## src/rtl/instr_fetch_unit.sv

```systemverilog
// Instruction fetch stage: PC register, ROM addressing and a small prefetch FIFO to decode.
// Optional IFU_FAULT_CHECK_EN adds per-entry fault tagging (out-of-range or misaligned fetch).
module instr_fetch_unit #(
  parameter logic [31:0] RESET_PC   = 32'h0000_0000,
  parameter int unsigned DEPTH      = 2,
  parameter int unsigned IMEM_WORDS = 256
) (
  input  logic        clk,
  input  logic        rst_n,
  output logic [31:0] imem_addr,
  input  logic [31:0] imem_rdata,
  input  logic        redirect_valid,
  input  logic [31:0] redirect_pc,
  output logic        ins_valid,
  input  logic        ins_ready,
  output logic [31:0] ins_data,
`ifdef IFU_FAULT_CHECK_EN
  output logic        ins_fault,
`endif
  output logic [31:0] ins_pc
);

  localparam int unsigned PTR_W = (DEPTH > 1) ? $clog2(DEPTH) : 1;
  localparam int unsigned CNT_W = $clog2(DEPTH + 1);
  localparam logic [31:0] NOP_INSN = 32'h0000_0013;

  logic [31:0]      fpc;
  logic [PTR_W-1:0] rptr;
  logic [PTR_W-1:0] wptr;
  logic [CNT_W-1:0] count;
  logic [31:0]      pc_q   [DEPTH];
  logic [31:0]      data_q [DEPTH];
  logic [31:0]      last_pc;
  logic [31:0]      last_data;

  logic             do_deq;
  logic             do_enq;
  logic [31:0]      enq_data;

`ifdef IFU_FAULT_CHECK_EN
  logic             fault_q [DEPTH];
  logic             misalign_q;
  logic             enq_fault;

  // Out-of-range word index or the first fetch after a misaligned redirect is tagged and replaced by a NOP.
  always_comb begin
    enq_fault = (fpc[31:2] >= 30'(IMEM_WORDS)) || misalign_q;
    enq_data  = enq_fault ? NOP_INSN : imem_rdata;
  end

  assign ins_fault = ins_valid ? fault_q[rptr] : 1'b0;
`else
  assign enq_data = imem_rdata;
`endif

  assign imem_addr = {2'b00, fpc[31:2]};
  assign ins_valid = (count != '0);
  assign ins_data  = ins_valid ? data_q[rptr] : last_data;
  assign ins_pc    = ins_valid ? pc_q[rptr]   : last_pc;

  // Redirect overrides both sides of the FIFO in the same cycle.
  always_comb begin
    do_deq = ins_valid && ins_ready && !redirect_valid;
    do_enq = !redirect_valid && ((count < CNT_W'(DEPTH)) || do_deq);
  end

  always_ff @(posedge clk or negedge rst_n) begin
    if (!rst_n) begin
      fpc       <= RESET_PC;
      rptr      <= '0;
      wptr      <= '0;
      count     <= '0;
      last_pc   <= '0;
      last_data <= '0;
      for (int i = 0; i < int'(DEPTH); i++) begin
        pc_q[i]   <= '0;
        data_q[i] <= '0;
      end
    end else begin
      // Keep the most recent head so outputs hold while the FIFO is empty.
      if (ins_valid) begin
        last_pc   <= pc_q[rptr];
        last_data <= data_q[rptr];
      end
      if (redirect_valid) begin
        fpc   <= redirect_pc & 32'hFFFF_FFFC;
        rptr  <= '0;
        wptr  <= '0;
        count <= '0;
      end else begin
        if (do_enq) begin
          pc_q[wptr]   <= fpc;
          data_q[wptr] <= enq_data;
          wptr         <= wptr + PTR_W'(1);
          fpc          <= fpc + 32'd4;
        end
        if (do_deq) begin
          rptr <= rptr + PTR_W'(1);
        end
        if (do_enq && !do_deq) begin
          count <= count + CNT_W'(1);
        end else if (!do_enq && do_deq) begin
          count <= count - CNT_W'(1);
        end
      end
    end
  end

`ifdef IFU_FAULT_CHECK_EN
  always_ff @(posedge clk or negedge rst_n) begin
    if (!rst_n) begin
      misalign_q <= 1'b0;
      for (int i = 0; i < int'(DEPTH); i++) begin
        fault_q[i] <= 1'b0;
      end
    end else if (redirect_valid) begin
      misalign_q <= (redirect_pc[1:0] != 2'b00);
    end else if (do_enq) begin
      fault_q[wptr] <= enq_fault;
      misalign_q    <= 1'b0;
    end
  end
`endif

endmodule

```

## config.mk

```make
export PLATFORM = asap7
export DESIGN_NAME = instr_fetch_unit
export DESIGN_NICKNAME = d
export VERILOG_FILES = /design/src/rtl/instr_fetch_unit.sv
export SDC_FILE = /design/constraint.sdc
export NUM_CORES = 1
export LEC_CHECK = 0
export CORE_ASPECT_RATIO = 2
export CORE_MARGIN = 2
export CORE_UTILIZATION = 30
export CORNER = TC
export DETAILED_ROUTE_END_ITERATION = 8
export DONT_BUFFER_PORTS = 1
export GPL_ROUTABILITY_DRIVEN = 0
export GPL_TIMING_DRIVEN = 0
export SYNTH_ARGS = -nofsm -noshare
export SYNTH_HDL_FRONTEND = slang
export SYNTH_SLANG_ARGS = --single-unit
```

## constraint.sdc

```tcl
# times in ps, capacitances in fF
create_clock -name clk -period 320 [get_ports clk]
set_clock_uncertainty 20 [all_clocks]
set_input_delay 32 -clock clk [delete_from_list [all_inputs] [get_ports clk]]
set_output_delay 32 -clock clk [all_outputs]
set_load 2 [all_outputs]
```

==> results of run 1 <==
==> cell families (layout without fill, tap and decap cells) <==
kind of cell / count (synthesis) / count (layout) / synth area share
compound gates: 308 / 308 / 0.203
xor+xnor: 11 / 11 / 0.0112
buf+inv: 240 / 570 / 0.0827
flops: 222 / 222 / 0.533
other cells: 2 / 224 / 0.000554
simple gates: 298 / 299 / 0.170
==> flip-flops by register name (all words and copies together) (netlist names) <==
register   flops
count          2
data_q        64
fpc           30
last_data     32
last_pc       32
pc_q          60
rptr           1
wptr           1
==> area by class of cell <==
class,count,area (sq um),share of cell area
Tap cell,238,6.94,0.0334
Inverter,159,7.01,0.0337
Buffer,81,9.17,0.0441
Clock inverter,3,0.306,0.00147
Multi-Input combinational cell,618,61.9,0.298
Clock buffer,18,4.43,0.0213
Tie cell,224,9.80,0.0471
Timing Repair Buffer,309,24.2,0.117
Sequential cell,222,84.2,0.405
==> what timing repair did <==
item / in CTS / in global routing
gates resized for setup: 118 / 71
endpoints found under the setup margin: 197 / 135
pin swaps: 2 / 5
hold buffers: 277 / 7
cloned: 2 / 6
setup buffers: 9 / 8
endpoints found under the hold margin: 319 / 224
==> power groups by stage <==
stage | clock [W] | sequential, W | combinational [W]
after floorplan | 0 | 0.00108 | 0.000562
after global placement | 0 | 0.00109 | 0.000653
after detailed placement | 0 | 0.00109 | 0.000658
after CTS | 0.000588 | 0.00108 | 0.000772
after global routing | 0.000610 | 0.00108 | 0.000860
final | 0.000580 | 0.00107 | 0.000807
==> layer usage <==
layer  up-vias  track usage  share of wire
M3         635        0.158           0.53
M5           0       0.0236          0.049
M6           0            0              0
M2        6839        0.132           0.33
M1        4379            -              -
M4         114       0.0279           0.10
M7           -            0              0
==> placed cells by master (no fill, tap or decap), drive strengths merged, types with 2 or more instances in the layout <==
| cell | Yosys | layout |
|---|---|---|
| DFFASRHQN | 222 | 222 |
| OA21 | 99 | 99 |
| TIEHI | 1 | 222 |
| AO22 | 5 | 5 |
| AND3 | 3 | 3 |
| OR4 | 26 | 26 |
| NAND2 | 157 | 157 |
| XNOR2 | 11 | 11 |
| AO21 | 108 | 108 |
| INV | 159 | 162 |
| OAI21 | 16 | 16 |
| OR3 | 21 | 21 |
| AO31 | 2 | 2 |
| TIELO | 1 | 2 |
| OA31 | 2 | 2 |
| BUF | 81 | 408 |
| OA211 | 72 | 72 |
| OR2 | 13 | 13 |
| OR5 | 10 | 10 |
| NOR2 | 13 | 14 |
| AND2 | 53 | 53 |
==> path summary, 6_finish.rpt <==
path,start,endpoint,depth (start not counted)
setup / recovery,count[1]$_DFFE_PN0P_,ins_data[22],6
hold / removal,imem_rdata[25],data_q[57]$_DFFE_PN0P_,5
setup reg to reg,count[1]$_DFFE_PN0P_,fpc[29]$_DFFE_PN0P_,8
hold reg to reg,last_pc[1]$_DFF_PN0_,last_pc[1]$_DFF_PN0_,1
max in group asynchronous,rst_n,last_pc[18]$_DFF_PN0_,5
min in group asynchronous,rst_n,last_data[29]$_DFF_PN0_,5
==> per-stage QoR <==
stage / hold WS, ps / cells
floorplan: -9.16 / 1303
global placement: 9.79 / 1541
detailed placement: 9.75 / 1541
CTS: -79.5 / 1850
global route: 0.378 / 1872
finish: 4.16 / 1872
==> critical path, stage by stage, from the launching register on <==
cell and delay (ps):
DFFASRHQNx1 63, AND2x4 28, INVx5 12, BUFx12f 21
BUFx12f 21, OA211x2 36, AO21x2 31
==> out/results.env, run 1 <==
STATUS='complete, but fails checks'
VIOLATED_CHECKS='setup timing'
CTS_BUFFER_DEPTH=3
PERIOD_NEEDED_PS=352
FIRST_PASS_GRT_WIRE_LENGTH_UM=6560
GRT_START_MAX_NET_PINS=223
POST_ROUTE_CELLS_DRIVE_ABOVE_1_SHARE=0.449
GLOBAL_ROUTE.OVERFLOW_TOTAL=0
TIMING.HOLD.WORST.CLASS='input pin to flop'
ANTENNA-DIODE-COUNT=0
SEQ_POWER_SHARE=0.436
FLOORPLAN.DIE_AREA_SQ_UM=737
POWER.NET_SWITCHING_W=0.000791
CTS_INSERTED_BUFFERS=13
CRITICAL_PATH_REQUIRED_PS=268
NETLIST.TOP_CELL.BY_AREA='DFFASRHQNx1'
REPORT.FINAL.SETUP_VIOL=65
POST_SYNTH_INST_COUNT=1081
POWER.INTERNAL_W=0.00167
SYNTH_COMMON_CELLS='DFFASRHQNx1 (222), INVx1 (159), NAND2x1 (157)'
INITIAL_STANDARD_CELL_UTILIZATION_OF_THE_CORE=0.304
SYNTH.TOP_CELL.AREA_SHARE=0.533
POST-ROUTE-CELL-AREA_SQ_UM=208
MAX_FREQ_MHz=2840
IO_BUFFERS=0
POSTSYNTHREGISTERBITS=222
DRT_DRC_VIOLATIONS_LEFT=0
POSTLAYOUTSETUPSLACKWORST_PS=-32.0
M4_WIRELENGTH_UM=453
CTS.CLK_SLEW.WORST_PATHS_PS=19
CP_MAX_FO=5
PLACEMENTROWS=119
DESIGN.PORTCOUNT=165
POST-SYNTH-TOP-COUNT-CELL='DFFASRHQNx1'
MAXSLEWVIOLCOUNT=0
CRITICALPATHCATEGORY='flop to output port'
CAP_VIOLATIONS=0
DR_WL_M3_UM=2390
POWER_W=0.00246
DRT_FIRST_PASS_ITERS=4
SYNTH_AREA_PER_CELL_SQ_UM=0.146
REPORT.FINAL.HOLD_VIOL_COUNT=0
SYN-CELL-AREA_SQ_UM=158
P_SW_FRAC=0.321
PLACEMENT.CELL_AREA_SQ_UM=175
CLOCKPOWERSHARE=0.236
CLK_LATENCY_WORST_SKEW_PAIR_PS=83
DP.FINAL_HPWL_UM=3150
TNS_PS=-1740
NETLIST-CELL-TYPE-COUNT=30
PREVAILING_POST_SYNTH_REGISTER_CELL='DFFASRHQNx1'
P_LEAK_nW=144
FILL_CELLS=2429
SYNTHESIS.YOSYS.WARNINGS=1
TIGHTEST_SLEW_PS=232
POST_SYNTH_MAIN_AREA_CONTRIBUTORS='DFFASRHQNx1 (53%), NAND2x1 (8.7%), OA21x2 (6.4%)'
P_R_AREA_GROWTH_VS_SYN_PCT=31.7
REG2REG_SETUP_SLACK_PS=-2
TIMING.SLEW.HEADROOM=0.276
CLOCK-ROOT-BUFFER='BUFx8'
ASYNC_SET_OR_RESET_REGISTER_RATIO_AFTER_SYNTHESIS=1.00
ROUTED_WIRE_LENGTH_PER_INSTANCE_UM=2.43
INITIALDRTVIOLATIONCOUNT=285
TRITONCTS_CLOCK_TREE='built'
GRT_SETUP_UNREPAIRED='true'
IR_DROP_mV=7.70
CORE_AREA_SQ_UM=519
FINALCOREUTILIZATION=0.401
WIRELENGTH_M2_UM=1480
DP_WORST_SETUP_SLACK_PS=-60.4
CP-START-KIND='flop'
FINAL_ANTENNA_NET_COUNT=0
TIMING.FINAL.CRIT_SHARE=1.10
NETS=1696
DR_TOTAL_VIAS=12000
WORST_EP_ARRIVAL_TIME_PS=300
POST_DRT_VIA_CELL_RATIO=6.39
SYNTH_SEQ_AREA_SHARE=0.533
CTS-HTREE-LEVELS=1
CTS_NUM_SINKS=222
DIE_H_UM=36.4
FIRST_GLOBAL_VIAS=11300
CELLPOWERDENSITY_mW_PER_MM2=11800
END_KIND='output port'
DIE_W_UM=20.2
COMBINATIONALPOWERSHARE=0.328
ROUTED_WIRELENGTH_UM=4550
GRT_UTIL_OVERALL=0.0704
Power figures use the tool's default switching activity.
==> run 2, diff against run 1 <==
--- a/config.mk
+++ b/config.mk
@@ -16,3 +16,4 @@
 export SYNTH_ARGS = -nofsm -noshare
 export SYNTH_HDL_FRONTEND = slang
 export SYNTH_SLANG_ARGS = --single-unit
+export TNS_END_PERCENT = 1
==> run 2 against run 1 <==
Against the previous run: the flow still finishes with violations (setup timing); fmax is essentially flat; worst hold slack worse by 0.71 ps; sequential share of layout area rose by 0.65 points; die area stayed put; total power down 1.2%; global-route usage about the same; combinational power is 4.0% lower; clock power about the same; via count is 2.0% lower; final area decreased by 1.6%; critical path type unchanged; largest cell class unchanged.
==> out/results.env, run 2 (synthesis gave the netlist of run 1 again) <==
POST_ROUTE_CELLS_DRIVE_ABOVE_1_SHARE=0.441  # -0.00800
MAXSLEWVIOLCOUNT=0  # unchanged
CELLPOWERDENSITY_mW_PER_MM2=11900  # +0.35%
REPORT.FINAL.SETUP_VIOL=67  # +3.1%
CTS.CLK_SLEW.WORST_PATHS_PS=20  # about the same
POWER.INTERNAL_W=0.00165  # -1.3%
MOSTFREQUENTLAYOUTCELL='BUFx2'
CP-START-KIND='flop'
REPORT.FINAL.HOLD_VIOL_COUNT=0  # unchanged
POWER.NET_SWITCHING_W=0.000782  # -1.1%
ROUTED_WIRELENGTH_UM=4430  # -2.6%
CTS_INSERTED_BUFFERS=13  # unchanged
FINAL_ANTENNA_NET_COUNT=0  # unchanged
FILL_CELLS=2428  # -0.041%
CAP_VIOLATIONS=0  # unchanged
P_LEAK_nW=139  # -3.9%
GRT_SETUP_UNREPAIRED='true'
PERIOD_NEEDED_PS=352  # +0.324 ps
CTS_NUM_SINKS=222  # unchanged
POST_DRT_VIA_CELL_RATIO=6.32  # -1.1%
CLOCKPOWERSHARE=0.238  # +0.002
P_R_AREA_GROWTH_VS_SYN_PCT=29.6
LAYOUT_COMMON_CELLS='BUFx2 (327), DFFASRHQNx1 (222), TIEHIx1 (222)'
FLOORPLAN.DIE_AREA_SQ_UM=737  # unchanged
DIE_H_UM=36.4  # unchanged
TIMING.HOLD.WORST.CLASS='input pin to flop'
GRT_START_MAX_NET_PINS=223  # unchanged
FINALCOREUTILIZATION=0.394  # -0.00635
DRT_DRC_VIOLATIONS_LEFT=0  # unchanged
INITIALDRTVIOLATIONCOUNT=298  # +4.6%
VIOLATED_CHECKS='setup timing'
PLACEMENTROWS=119  # unchanged
IO_BUFFERS=0  # unchanged
END_KIND='output port'
TIGHTEST_SLEW_PS=258  # +26.4 ps
P_SW_FRAC=0.322  # +0.000487
STATUS='complete, but fails checks'
GRT_UTIL_OVERALL=0.0703  # -0.000147
COMBINATIONALPOWERSHARE=0.319  # -0.009
SLOWEST_STAGE='DFFASRHQNx1'
CRITICAL_PATH_REQUIRED_PS=268  # about the same
TNS_PS=-1623  # +116 ps
CRITPATHMAXSTAGEDELAY_PS=63  # about the same
DIE_W_UM=20.2  # unchanged
CLOCK-ROOT-BUFFER='BUFx8'
CLK_LATENCY_WORST_SKEW_PAIR_PS=84  # about the same
FIRST_PASS_GRT_WIRE_LENGTH_UM=6540  # -0.21%
DP.FINAL_HPWL_UM=3150  # unchanged
LARGEST_REGISTER_FFS=64  # unchanged
DRT_FIRST_PASS_ITERS=4  # unchanged
CP_MAX_FO=8  # +3
MAX_FREQ_MHz=2840  # about the same
CTS_BUFFER_DEPTH=3  # unchanged
CTS-HTREE-LEVELS=1  # unchanged
TOP_REGS='data_q x64, pc_q x60'
CRIT_PATH_CELL_TRACE='AND2x4 -> INVx4 -> BUFx12f -> BUFx6f -> OA211x2 -> AO21x2'
PLACEMENT.CELL_AREA_SQ_UM=175  # unchanged
FINAL_CELL_COUNT_NO_FILL=1854  # -0.96%
SEQ_POWER_SHARE=0.443  # +0.007
GLOBAL_ROUTE.OVERFLOW_TOTAL=0  # unchanged
LARGEST-REGISTER='data_q'
DESIGN.PORTCOUNT=165  # unchanged
ROUTED_WIRE_LENGTH_PER_INSTANCE_UM=2.39  # -1.7%
PLACE.DETAILED.INSTANCES=1541  # unchanged
WORST_EP_ARRIVAL_TIME_PS=300  # about the same
CRITICALPATHCATEGORY='flop to output port'
POST-ROUTE-CELL-AREA_SQ_UM=205  # -1.6%
NETS=1678  # -1.1%
ANTENNA-DIODE-COUNT=0  # unchanged
IR_DROP_mV=7.70  # about the same
INITIAL_STANDARD_CELL_UTILIZATION_OF_THE_CORE=0.304  # unchanged
FIRST_GLOBAL_VIAS=11300  # -0.053%
TIMING.FINAL.CRIT_SHARE=1.10  # about the same
TRITONCTS_CLOCK_TREE='built'
TIMING.SLEW.HEADROOM=0.194  # -0.0824
DR_TOTAL_VIAS=11700  # -2.0%
DP_WORST_SETUP_SLACK_PS=-60.4  # unchanged
CORE_AREA_SQ_UM=519  # unchanged
POSTLAYOUTSETUPSLACKWORST_PS=-32.4  # -0.324 ps
## run 2: cell count changes in the layout (fill, tap and decap cells not counted), sizes merged
| cell | change |
|---|---|
| NOR2 | -1 |
| BUF | -17 |
## run 2: repair_timing
item | 4_1_cts | 5_1_grt
endpoints found under the setup margin | 197 | 141
gates resized for setup | 120 | 13
pin swaps | 5 | 4
setup buffers | 4 | 0
hold buffers | 277 | 7
hold endpoints to repair | 319 | 224
cloned | 2 | 0
## run 2: power by group through the flow
| stage | Sequential (W) | Combinational (W) | Clock (W) |
|---|---|---|---|
| 6_report | 0.00108 | 0.000775 | 0.000579 |
| 3_3_place_gp | 0.00109 | 0.000653 | 0 |
| 2_1_floorplan | 0.00108 | 0.000562 | 0 |
| 3_5_place_dp | 0.00109 | 0.000658 | 0 |
| 4_1_cts | 0.00108 | 0.000764 | 0.000588 |
| 5_1_grt | 0.00109 | 0.000827 | 0.000610 |
## run 2: critical path, delay by kind of cell, from the launching register on
kind / cells / cell delay, ps
buffers and inverters: 3 / 54
DFF: 1 / 63
and+or+nand+nor: 1 / 28
AOI/OAI and AO/OA: 2 / 66
## run 2: path summary, 6_finish.rpt
check / endpoint / cells after the start / slack (ps) / start
max: ins_data[20] / 6 / -32 / count[1]$_DFFE_PN0P_
max reg2reg: fpc[24]$_DFFE_PN0P_ / 5 / -1 / fpc[12]$_DFFE_PN0P_
min in group asynchronous: last_data[29]$_DFF_PN0_ / 5 / 4 / rst_n
min: data_q[57]$_DFFE_PN0P_ / 5 / 3 / imem_rdata[25]
max in group asynchronous: last_pc[15]$_DFF_PN0_ / 5 / 179 / rst_n
min reg2reg: last_pc[1]$_DFF_PN0_ / 1 / 44 / last_pc[1]$_DFF_PN0_
## run 2: layout make-up
| type | count | area (sq um) | area share |
|---|---|---|---|
| Sequential cell | 222 | 84.2 | 0.411 |
| Multi-Input combinational cell | 617 | 61.7 | 0.302 |
| Timing Repair Buffer | 292 | 22.2 | 0.109 |
| Tie cell | 224 | 9.80 | 0.0479 |
| Buffer | 81 | 8.03 | 0.0393 |
| Inverter | 159 | 7.00 | 0.0342 |
| Tap cell | 238 | 6.94 | 0.0339 |
| Clock buffer | 18 | 4.43 | 0.0217 |
| Clock inverter | 3 | 0.306 | 0.00150 |
## run 2: through the flow
| stage | total power, W | hold slack (ps) |
|---|---|---|
| after floorplan | 0.00164 | -9.16 |
| after global placement | 0.00175 | 9.79 |
| after detailed placement | 0.00175 | 9.75 |
| after CTS | 0.00243 | -79.5 |
| after global routing | 0.00252 | 0.378 |
| final | 0.00243 | 3.45 |
## run 2: layer usage
layer	routed length [um]	track usage
M5	215	0.0230
M6	0	0
M2	1440	0.132
M4	455	0.0279
M7	0	0
M3	2310	0.157
